===== src/rtl/mem_access_ctrl_pkg.sv =====
// rtl/mem_access_ctrl_pkg.sv - shared funct3 encodings, FSM states and lane helpers for mem_access_ctrl
package mem_access_ctrl_pkg;

  localparam int DEFAULT_TIMEOUT = 16;

  localparam logic [2:0] F3_LB  = 3'b000;
  localparam logic [2:0] F3_LH  = 3'b001;
  localparam logic [2:0] F3_LW  = 3'b010;
  localparam logic [2:0] F3_LBU = 3'b100;
  localparam logic [2:0] F3_LHU = 3'b101;
  localparam logic [2:0] F3_SB  = 3'b000;
  localparam logic [2:0] F3_SH  = 3'b001;
  localparam logic [2:0] F3_SW  = 3'b010;

  typedef enum logic [1:0] {
    IDLE   = 2'd0,
    ACCESS = 2'd1,
    DONE   = 2'd2
  } state_e;

  function automatic logic load_f3_legal(input logic [2:0] f3);
    return (f3 == F3_LB) || (f3 == F3_LH) || (f3 == F3_LW) ||
           (f3 == F3_LBU) || (f3 == F3_LHU);
  endfunction

  function automatic logic store_f3_legal(input logic [2:0] f3);
    return (f3 == F3_SB) || (f3 == F3_SH) || (f3 == F3_SW);
  endfunction

  // funct3[1:0] encodes the access size for both loads and stores
  function automatic logic is_misaligned(input logic [2:0] f3, input logic [1:0] lo);
    return ((f3[1:0] == 2'b01) && lo[0]) || ((f3[1:0] == 2'b10) && (lo != 2'b00));
  endfunction

  function automatic logic [3:0] store_be(input logic [2:0] f3, input logic [1:0] lo);
    case (f3)
      F3_SB:   return 4'b0001 << lo;
      F3_SH:   return 4'b0011 << {lo[1], 1'b0};
      F3_SW:   return 4'b1111;
      default: return 4'b0000;
    endcase
  endfunction

  function automatic logic [31:0] store_lanes(input logic [2:0] f3, input logic [31:0] d);
    case (f3)
      F3_SB:   return {4{d[7:0]}};
      F3_SH:   return {2{d[15:0]}};
      default: return d;
    endcase
  endfunction

endpackage


===== src/rtl/mem_access_ctrl_load_extend.sv =====
// rtl/mem_access_ctrl_load_extend.sv - load_extend: selects the byte/halfword lane and sign/zero extends
module load_extend
  import mem_access_ctrl_pkg::*;
(
  input  logic [2:0]  funct3,
  input  logic [1:0]  addr_lo,
  input  logic [31:0] word,
  output logic [31:0] result
);

  logic [7:0]  byte_sel;
  logic [15:0] half_sel;

  always_comb begin
    byte_sel = word[7:0];
    case (addr_lo)
      2'd1:    byte_sel = word[15:8];
      2'd2:    byte_sel = word[23:16];
      2'd3:    byte_sel = word[31:24];
      default: byte_sel = word[7:0];
    endcase
    half_sel = addr_lo[1] ? word[31:16] : word[15:0];

    result = word;
    case (funct3)
      F3_LB:   result = {{24{byte_sel[7]}}, byte_sel};
      F3_LH:   result = {{16{half_sel[15]}}, half_sel};
      F3_LBU:  result = {24'h0, byte_sel};
      F3_LHU:  result = {16'h0, half_sel};
      default: result = word;
    endcase
  end

endmodule


===== src/rtl/mem_access_ctrl.sv =====
// rtl/mem_access_ctrl.sv - RV32I load/store sequencer with lane steering and memory timeout
// Optional feature: define MISALIGN_TRAP_EN to fail misaligned halfword/word accesses with err.
module mem_access_ctrl
  import mem_access_ctrl_pkg::*;
#(
  parameter int TIMEOUT = DEFAULT_TIMEOUT
) (
  input  logic        clk,
  input  logic        reset,
  input  logic        start,
  input  logic        is_store,
  input  logic [2:0]  funct3,
  input  logic [31:0] addr,
  input  logic [31:0] wdata,
  output logic        busy,
  output logic        done,
  output logic [31:0] rdata,
  output logic        err,
  output logic        mem_req,
  output logic        mem_we,
  output logic [31:0] mem_addr,
  output logic [3:0]  mem_be,
  output logic [31:0] mem_wdata,
  input  logic        mem_ready,
  input  logic [31:0] mem_rdata
);

  localparam logic [7:0] CNT_LAST = 8'(TIMEOUT - 1);

  state_e      state_q, state_d;
  logic        we_q, we_d;
  logic [3:0]  be_q, be_d;
  logic [31:0] addr_q, addr_d;
  logic [31:0] wdata_q, wdata_d;
  logic [31:0] rdata_q, rdata_d;
  logic [2:0]  f3_q, f3_d;
  logic [1:0]  lane_q, lane_d;
  logic        err_q, err_d;
  logic [7:0]  cnt_q, cnt_d;

  logic        legal;
  logic        trap;
  logic [31:0] load_word;

  load_extend u_load_extend (
    .funct3  (f3_q),
    .addr_lo (lane_q),
    .word    (mem_rdata),
    .result  (load_word)
  );

  always_comb begin
    legal = is_store ? store_f3_legal(funct3) : load_f3_legal(funct3);
`ifdef MISALIGN_TRAP_EN
    trap = legal && is_misaligned(funct3, addr[1:0]);
`else
    trap = 1'b0;
`endif
  end

  always_comb begin
    state_d = state_q;
    we_d    = we_q;
    be_d    = be_q;
    addr_d  = addr_q;
    wdata_d = wdata_q;
    rdata_d = rdata_q;
    f3_d    = f3_q;
    lane_d  = lane_q;
    err_d   = err_q;
    cnt_d   = cnt_q;

    case (state_q)
      IDLE: begin
        if (start) begin
          f3_d    = funct3;
          lane_d  = addr[1:0];
          we_d    = is_store;
          addr_d  = {addr[31:2], 2'b00};
          be_d    = is_store ? store_be(funct3, addr[1:0]) : 4'b0000;
          wdata_d = is_store ? store_lanes(funct3, wdata) : 32'h0;
          cnt_d   = 8'd0;
          // Rejected requests never touch memory and report through DONE next cycle
          if (legal && !trap) begin
            state_d = ACCESS;
            err_d   = 1'b0;
          end else begin
            state_d = DONE;
            err_d   = 1'b1;
          end
        end
      end
      ACCESS: begin
        if (mem_ready) begin
          state_d = DONE;
          err_d   = 1'b0;
          if (!we_q) begin
            rdata_d = load_word;
          end
        end else if (cnt_q == CNT_LAST) begin
          state_d = DONE;
          err_d   = 1'b1;
        end else begin
          cnt_d = cnt_q + 8'd1;
        end
      end
      DONE: begin
        state_d = IDLE;
      end
      default: begin
        state_d = IDLE;
      end
    endcase
  end

  always_ff @(posedge clk or posedge reset) begin
    if (reset) begin
      state_q <= IDLE;
      we_q    <= 1'b0;
      be_q    <= 4'b0000;
      addr_q  <= 32'h0;
      wdata_q <= 32'h0;
      rdata_q <= 32'h0;
      f3_q    <= 3'b000;
      lane_q  <= 2'b00;
      err_q   <= 1'b0;
      cnt_q   <= 8'd0;
    end else begin
      state_q <= state_d;
      we_q    <= we_d;
      be_q    <= be_d;
      addr_q  <= addr_d;
      wdata_q <= wdata_d;
      rdata_q <= rdata_d;
      f3_q    <= f3_d;
      lane_q  <= lane_d;
      err_q   <= err_d;
      cnt_q   <= cnt_d;
    end
  end

  // Strobes are qualified by the ACCESS state so an async reset clears them at once
  assign busy      = (state_q != IDLE);
  assign done      = (state_q == DONE);
  assign err       = done && err_q;
  assign mem_req   = (state_q == ACCESS);
  assign mem_we    = mem_req && we_q;
  assign mem_be    = mem_req ? be_q : 4'b0000;
  assign mem_addr  = addr_q;
  assign mem_wdata = wdata_q;
  assign rdata     = rdata_q;

endmodule


===== config.mk =====
export PLATFORM = asap7
export DESIGN_NAME = mem_access_ctrl
export DESIGN_NICKNAME = d
export VERILOG_FILES = /design/src/rtl/mem_access_ctrl_pkg.sv /design/src/rtl/mem_access_ctrl_load_extend.sv /design/src/rtl/mem_access_ctrl.sv
export SDC_FILE = /design/constraint.sdc
export NUM_CORES = 1
export LEC_CHECK = 0
export BUFFER_PORTS_ARGS = -buffer_cell BUFx2_ASAP7_75t_R
export CAP_MARGIN = 20
export CELL_PAD_IN_SITES_DETAIL_PLACEMENT = 0
export CELL_PAD_IN_SITES_GLOBAL_PLACEMENT = 2
export CORE_MARGIN = 1
export CORE_UTILIZATION = 37
export CORNER = BC
export DETAILED_ROUTE_END_ITERATION = 16
export PLACE_DENSITY_LB_ADDON = 0.15
export SLEW_MARGIN = 0
export SYNTH_ARGS = -nofsm -noshare
export SYNTH_HDL_FRONTEND = slang
export SYNTH_HIERARCHICAL = 1
export SYNTH_MINIMUM_KEEP_SIZE = 0
export SYNTH_SLANG_ARGS = --single-unit
export TNS_END_PERCENT = 5

===== constraint.sdc =====
# times in ps, capacitances in fF
create_clock -name clk -period 521 [get_ports clk]
set_clock_uncertainty 20 [all_clocks]
set_input_delay 78.15 -clock clk [delete_from_list [all_inputs] [get_ports clk]]
set_output_delay 78.15 -clock clk [all_outputs]
set_load 3 [all_outputs]

Word-level counts from Yosys, hierarchy flattened
Index checks and enable logic that the tools add are counted.
- register bits after elaboration: 115
- input port bits: 104
- output and inout port bits: 105
- word-level logic and storage cells: 70
- add/sub/neg operators: 1
- equal/unequal tests: 17
- shifts and indexed selects: 2
- mux-type cells: 23
- bitwise gates (word level): 1
- reductions and logical operators: 16
- operators by type and width (kind ; number):
    $pmux 32 s4 ; 1
    $pmux 32 s2 ; 1
    $mux 32 ; 1
    $mux 8 ; 3
    $pmux 8 s3 ; 1
    $mux 16 ; 1
    $pmux 8 s2 ; 1
    $eq 3x3->1 const B ; 4
    $pmux 4 s3 ; 1
    $add 8x1->8 const B ; 1
    $eq 8x4->1 const B ; 1
    $mux 2 ; 4
    $mux 4 ; 2
    $eq 2x2->1 const B ; 3
    $eq 3x1->1 const B ; 2
    $logic_not 3->1 ; 2
    $ne 2x2->1 const B ; 3
    $reduce_and 3->1 ; 2
    $mux 1 ; 5
    $eq 2x1->1 const B ; 2
    $logic_or 1x1->1 ; 4
    $pmux 2 s2 ; 1
    $reduce_and 2->1 ; 2
    $reduce_and 4->1 ; 1
    9 further kinds ; 11

Depth between registers and ports, before layout
Gate-level depths: netlist (run 1).
- word-level depth: 9
- depth in mapped cells: 9
- gate-level depth less buffers: 6

Modules after synthesis
Netlist (run 1), hierarchy kept.
- modules (own cells, without submodules) (module ; instances ; cells each ; area each (sq um) ; seq. area each (sq um)):
    mem_access_ctrl ; 1 ; 595 ; 83.427 ; 43.594
    load_extend ; 1 ; 94 ; 9.900 ; 0.000

Worst setup path after synthesis (run 1)
Ideal clock, no wire load.
- path kind: input port to flip-flop
- start: input mem_rdata[31]
- end: register rdata_q[16] (netlist: rdata[16])
- setup time: 5.2 ps
- arrival time: 197.7 ps
- required time: 495.8 ps
- path slack: 298.0 ps
- cell stages on the path: 7
- path buffers: 2
- cells stage by stage: AND2x4 -> AO221x1 -> OA211x2 -> BUFx6f -> BUFx12f -> AO21x2 -> OA21x2
- cells in the longest elaborated chain, start to end: 2
- elaborated cells between the ends (all ways): 3
- those cells by class: 3 x mux
- ends and longest elaborated chain (item ; line ; RTL):
    start: declaration ; mem_access_ctrl.sv:25 ; input logic [31:0] mem_rdata
    $pmux 8 s3 or $mux 16 (tied branches) ; mem_access_ctrl_load_extend.sv:16, mem_access_ctrl_load_extend.sv:22 ;
    $pmux 32 s4 (*) ; mem_access_ctrl_load_extend.sv:25 ; case (funct3)
    named net load_word[16] ; mem_access_ctrl.sv:43 ; logic [31:0] load_word;
    end signal: assignment ; mem_access_ctrl.sv:134 ; rdata_q <= rdata_d;
    end: declaration ; mem_access_ctrl.sv:35 ; logic [31:0] rdata_q, rdata_d;
The timed path passes the listed nets; every way through them passes the cells marked *.
A chain may end at the register's enable or synchronous reset.

Worst setup path in the final report (run 1)
- start: register state_q[0]
- end: output mem_req
- cells in the longest elaborated chain, start to end: 1
- ends and longest elaborated chain (item ; line ; RTL):
    start: declaration ; mem_access_ctrl.sv:30 ; state_e state_q, state_d;
    start signal: assignment ; mem_access_ctrl.sv:129 ; state_q <= state_d;
    $eq 2x1->1 ; mem_access_ctrl.sv:146 ; assign mem_req = (state_q == ACCESS);
    end: declaration ; mem_access_ctrl.sv:19 ; output logic mem_req,
Every way passes these cells.

==> key figures, run 1 <==
Outcome
  • Status: finished clean

Die
  • Core outline area: 247.8 sq um
  • Die Wd: 17.88 um
  • # IOs: 209
  • Initial Util: 37.67%
  • Chip Height: 17.88 um
  • Rows: 58
  • Full die area: 319.7 sq um

Timing
  • F_max: 3029 MHz
  • Pins Over Slew Limit: 0
  • Worst-Margin Slew: 265.1 ps
  • Final hold vios: 0
  • Setup_tns: 0 ps
  • Slew margin rel.: 17.14%
  • RSZ-0062 raised after global routing: no
  • Period utilization: 63.37%
  • Crit path time final: 330.1 ps
  • Final setup viols: 0

Routing
  • Vias: 7177
  • Routed Antenna Nets: 0
  • DR vias/cell: 6.437
  • Routed length per instance: 2.085 um
  • Iteration-0 DRC count of the detailed router: 104
  • Pre-Repair DR Iteration Count: 3
  • Drt total wl: 2.325 mm
  • Post-route DRC violation count: 0

Critical path
  • Critical-path cell list: INVx3 > NAND2x1 > INVx2 > BUFx2
  • Worst Setup SP: state_q[0]
  • Crit path capture type: output pin
  • Crit path launch type: flip-flop
  • Slowest-stage cell, CP: DFFASRHQNx1
  • Slowest stage delay, CP: 69 ps
  • Critical path data arrival time: 232 ps
  • Worst path required time: 423 ps
  • Critical path class: reg -> out
  • RR Startpoint: state_q[1]
  • CP Max Fanout: 9

Clocking
  • Number of clock sinks: 115
  • Clk buf depth: 2
  • H-tree levels: 4
  • Clock Latency Late Sink: 61 ps
  • CTS resizes: 0
  • Reg clk slew, reported paths: 11 ps
  • Clock root cell: BUFx4
  • Post-CTS Hold Fix Bufs: 0
  • CTS tree: done
  • Post-CTS setup buffers: 0
  • Num CTS Buffers: 17

Synthesis
  • Sequential share of the synthesized area: 46.71%
  • Library cells used by synthesis: 40
  • Synth area leader: DFFASRHQNx1
  • Ys Warns: 33
  • Share of the synthesized area in the top cell type: 46.71%
  • Synthesized cell area: 93.33 sq um
  • #FFs+latches synth: 115
  • Avg Cell Area, Syn: 0.1355 sq um
  • Cells after Synth: 689
  • Top post-synthesis cells by area: DFFASRHQNx1, OA21x2, INVx1

Finish
  • Final net count: 1091
  • Final cell count without fillers: 1115
  • Post-route cell area: 118.6 sq um
  • Fillcell total: 1424
  • # diodes: 0
  • Share of cells above drive strength 1: 42.34%
  • Fin util: 47.85%
  • Layout area overhead: 27.04%
  • Commonest non-fill, non-tap cell in the layout: BUFx2
  • Multi-input gate area: 39.66 sq um
  • Seq. cell area: 43.59 sq um
  • Most frequent cells in the layout: BUFx2, INVx1, DFFASRHQNx1, TIEHIx1, OA21x2

Global routing
  • Grt ovf: 0
  • Pin count of the biggest net entering global routing: 66
  • Vias in the first global route: 6599
  • GRT Util Overall: 8.784%
  • First-pass GRT wire length: 3.557 mm

Power
  • Switching Fraction: 36.38%
  • NetSw: 0.7039 mW
  • VDD IR-drop max: 4.905 mV
  • Int Pwr: 1.231 mW
  • Power density over cell area: 16320 nW/um^2
  • Comb pwr share: 47.0%
  • Clock power share: 21.2%
  • Lkg Pwr: 56.64 nW
  • Power share of the sequential group: 31.8%

Flow run
  • Max cap viols: 0

Placement
  • Placed Area: 113.2 sq um
  • Final RePlAce weighted congestion: 0.5279
  • Hpwl dp: 1.671 mm
  • Placed Cells: 1084
  • IO Port Bufs: 206

Min path
  • Hold Crit Class: in -> reg
  • HP Start: addr[0]
==> worst max-delay path, delay by kind of cell, from the launching register on <==
kind                   cells  cell delay [ps]
buffers and inverters      3               61
DFF                        1               69
and+or+nand+nor            1               38
==> routing by layer <==
metal	up-vias	wire (um)	share of wire (%)	GRT usage (%)
M1	2719	-	-	-
M2	3900	949	41	20.99
M3	432	1042	45	15.85
M5	0	105	4.5	3.184
M7	-	0	0	0
M6	0	0	0	0
M4	126	228	9.8	3.555
==> per-stage QoR <==
stage / setup slack [ps] / hold WS, ps / power [mW]
final: 190.9 / 15.96 / 1.935
after global routing: 181.4 / 12.91 / 2.004
after CTS: 186.9 / 13.69 / 1.949
after detailed placement: 212.9 / 18.75 / 1.535
after global placement: 216.3 / 18.59 / 1.537
after floorplan: 210.1 / 17.30 / 1.321
==> synthesized netlist by cell type (all sizes together) <==
library cell / n
OAI21: 7
NOR2: 20
INV: 139
AND4: 1
AO221: 3
OR2: 34
OA21: 74
NAND3: 2
AOI22: 2
OR5: 2
AO32: 1
OAI22: 12
NOR3: 1
AND5: 1
AO21: 75
DFFASRHQN: 115
AOI221: 1
AO22: 17
AND3: 14
TIELO: 1
AO31: 1
AND2: 20
OA211: 11
AOI21: 2
NAND2: 53
OA22: 22
TIEHI: 1
BUF: 45
OR4: 6
OR3: 6
==> layout make-up <==
type | instances | share of cell area (%)
sequential | 115 | 36.77
multi-input combinational | 388 | 33.45
timing repair buffer | 209 | 12.94
inverter | 139 | 5.189
tie | 117 | 4.316
clock buffer | 25 | 4.095
tap | 116 | 2.853
clock inverter | 6 | 0.3935
==> cells by family after synthesis <==
| logic type | after synthesis | synth area share, % |
|---|---|---|
| AO/OA/AOI/OAI | 228 | 26.86 |
| buffers and inverters | 184 | 10.73 |
| flip-flops | 115 | 46.71 |
| other | 2 | 0.09374 |
| AND/OR/NAND/NOR | 160 | 15.61 |
==> path summary, 6_finish.rpt <==
path / endpoint / slack (ps) / cells after the start
max: mem_req / 191 / 4
min: lane_q[0] / 16 / 2
max reg2reg: rdata[20] / 208 / 4
min reg2reg: mem_wdata[31] / 19 / 1
max in group asynchronous: rdata[23] / 333 / 3
min in group asynchronous: mem_addr[8] / 31 / 2
==> sequential cells by signal, summed over array words and instances, names as in the netlist <==
name	count
err_q	1
rdata	32
lane_q	2
mem_addr	30
f3_q	3
state_q	2
mem_wdata	32
cnt_q	8
we_q	1
be_q	4
==> power groups by stage <==
stage | combinational (mW) | sequential, mW | clock, mW
after global routing | 0.954 | 0.624 | 0.426
final | 0.909 | 0.615 | 0.411
after floorplan | 0.712 | 0.609 | 0
after detailed placement | 0.913 | 0.622 | 0
after CTS | 0.917 | 0.616 | 0.415
after global placement | 0.914 | 0.623 | 0
Note: power is estimated with default switching activity, not from simulation.
==> run 2, diff against run 1 <==
--- a/config.mk
+++ b/config.mk
@@ -10,7 +10,7 @@
 export CELL_PAD_IN_SITES_DETAIL_PLACEMENT = 0
 export CELL_PAD_IN_SITES_GLOBAL_PLACEMENT = 2
 export CORE_MARGIN = 1
-export CORE_UTILIZATION = 37
+export CORE_UTILIZATION = 34
 export CORNER = BC
 export DETAILED_ROUTE_END_ITERATION = 16
 export PLACE_DENSITY_LB_ADDON = 0.15
==> constraint.sdc (replaced) <==
# times in ps, capacitances in fF
create_clock -name clk -period 340 [get_ports clk]
set_clock_uncertainty 20 [all_clocks]
set_input_delay 51 -clock clk [delete_from_list [all_inputs] [get_ports clk]]
set_output_delay 51 -clock clk [all_outputs]
set_load 3 [all_outputs]
==> key figures, run 2 (synthesis results as in run 1) <==
Timing
  • Final setup viols: 0 (unchanged)
  • Pins Over Slew Limit: 0 (unchanged)
  • RSZ-0062 raised after global routing: no
  • Final WS setup: 37.15 ps (-153.7 ps)
  • F_max: 3302 MHz
  • Period utilization: 89.07%
  • Hold WS: -0.03628 ps (-15.99 ps)
  • Setup_tns: 0 ps (unchanged)
  • Slew margin rel.: 47.69% (+31 points)
  • Crit path time final: 302.8 ps
  • Final hold vios: 2 (+2)
  • Worst-Margin Slew: 167.4 ps (-97.77 ps)

Finish
  • Seq. cell area: 43.59 sq um (unchanged)
  • # diodes: 0 (unchanged)
  • Multi-input gate area: 39.66 sq um (unchanged)
  • Fillcell total: 1560 (+9.6%)
  • Layout area overhead: 35.60%
  • Final cell count without fillers: 1224 (+9.8%)
  • Most frequent cells in the layout: BUFx2, INVx1, DFFASRHQNx1, TIEHIx1, OA21x2
  • Final net count: 1193 (+9.3%)
  • Share of cells above drive strength 1: 47.73% (+5.4 points)
  • Commonest non-fill, non-tap cell in the layout: BUFx2

Routing
  • Pre-Repair DR Iteration Count: 4 (+1)
  • Iteration-0 DRC count of the detailed router: 117 (+13%)
  • DR vias/cell: 6.264 (-2.7%)
  • M4 WL: 226 um (-0.88%)
  • Routed Antenna Nets: 0 (unchanged)
  • Routed length per instance: 2.008 um (-3.7%)
  • Drt total wl: 2.458 mm (+5.7%)
  • WL M2: 988 um (+4.1%)
  • Post-route DRC violation count: 0 (unchanged)
  • Length of routed M3 wiring: 1.132 mm (+8.6%)
  • Vias: 7667 (+6.8%)

Clocking
  • CTS resizes: 0 (unchanged)
  • Clk buf depth: 2 (unchanged)
  • H-tree levels: 4 (unchanged)
  • Reg clk slew, reported paths: 13 ps (+2 ps)
  • Clock root cell: BUFx4
  • Clock Latency Late Sink: 63 ps (about the same)
  • CTS tree: done
  • Num CTS Buffers: 17 (unchanged)
  • Number of clock sinks: 115 (unchanged)

Placement
  • IO Port Bufs: 206 (unchanged)
  • Pre-CTS setup slack: 94.14 ps (-118.8 ps)
  • Placed Cells: 1094 (+0.92%)
  • Final RePlAce weighted congestion: 0.5364 (+1.6%)
  • Hpwl dp: 1.787 mm (+6.9%)

Die
  • Initial Util: 34.29% (-3.4 points)
  • Rows: 61 (+5.2%)
  • Full die area: 344.7 sq um (+7.8%)
  • Chip Height: 18.57 um (+3.8%)
  • Core outline area: 272.2 sq um (+9.8%)
  • Die Wd: 18.57 um (+3.8%)
  • # IOs: 209 (unchanged)

Min path
  • Hold Crit Class: in -> async

Power
  • Power density over cell area: 23520 nW/um^2 (+44%)
  • Lkg Pwr: 61.50 nW (+8.6%)
  • VDD IR-drop max: 8.832 mV (+80%)
  • Tot Pwr: 2.976 mW (+54%)

Outcome
  • Status: complete, but fails checks
  • Failing checks: hold timing

Critical path
  • Crit path launch type: flip-flop
  • Crit path capture type: output pin
  • Critical path data arrival time: 232 ps (about the same)
  • Worst path required time: 269 ps (-154 ps)
  • CP Max Fanout: 9 (unchanged)
  • Critical path class: reg -> out

Global routing
  • Pin count of the biggest net entering global routing: 65 (-1.5%)
  • Vias in the first global route: 7127 (+8.0%)
  • GRT Util Overall: 8.675% (-0.11 points)
  • Grt ovf: 0 (unchanged)
  • First-pass GRT wire length: 3.765 mm (+5.8%)

Flow run
  • Max cap viols: 0 (unchanged)
run 2: changes by cell type in the layout (fill, tap and decap cells not counted), sizes merged:
cell | previous run | this run
BUF | 234 | 331
INV | 145 | 150
CKINVDC | 0 | 1
run 2: worst max-delay path: stages, from the launching register on:
cell	delay, ps
DFFASRHQNx1	68
NAND2x1	52
INVx2	23
BUFx2	23
run 2: layer usage:
layer / part of all wire, % / global-route usage, % / up-vias
M5: 4.6 / 3.028 / 0
M6: 0 / 0 / 0
M2: 40 / 19.84 / 4187
M3: 46 / 16.49 / 423
M7: 0 / 0 / -
M1: - / - / 2924
M4: 9.2 / 3.501 / 133
run 2: per-stage QoR:
step | cell area, sq um | hold slack [ps] | utilization, %
3_5_place_dp | 114.0 | 18.79 | 41.89
6_report | 126.6 | -0.03628 | 46.50
2_1_floorplan | 98.36 | 17.30 | -
5_1_grt | 126.6 | 0.2964 | 46.50
3_3_place_gp | 114.0 | 18.56 | 41.89
4_1_cts | 126.4 | 0.003289 | 46.45
run 2: repair_timing:
item                      CTS  global route
hold endpoints to repair  124             2
setup buffers               0             0
hold buffers               96             2
run 2: where the power goes:
group	total (mW)	internal [mW]	switching (mW)
Sequential	0.943	0.813	0.130
Combinational	1.42	0.683	0.734
Clock	0.616	0.360	0.256
Total	2.98	1.86	1.12
run 2: path summary, 6_finish.rpt:
kind | depth (start not counted) | slack [ps] | start | endpoint
worst min-delay path | 3 | -0.04 | reset | mem_addr[12]
worst min register to register | 1 | 19 | mem_wdata[25] | mem_wdata[25]
worst max-delay path | 3 | 37 | state_q[1] | mem_req
worst max register to register | 5 | 67 | state_q[1] | rdata[31]
min in group clk | 3 | 3 | mem_rdata[15] | rdata[15]
max in group asynchronous | 4 | 214 | reset | cnt_q[1]
run 2: area by class of cell:
| class | count | area share (%) |
|---|---|---|
| inverter | 139 | 4.862 |
| tap | 122 | 2.811 |
| multi-input combinational | 388 | 31.34 |
| tie | 117 | 4.044 |
| clock inverter | 12 | 1.060 |
| clock buffer | 20 | 3.214 |
| sequential | 115 | 34.45 |
| timing repair buffer | 311 | 18.23 |
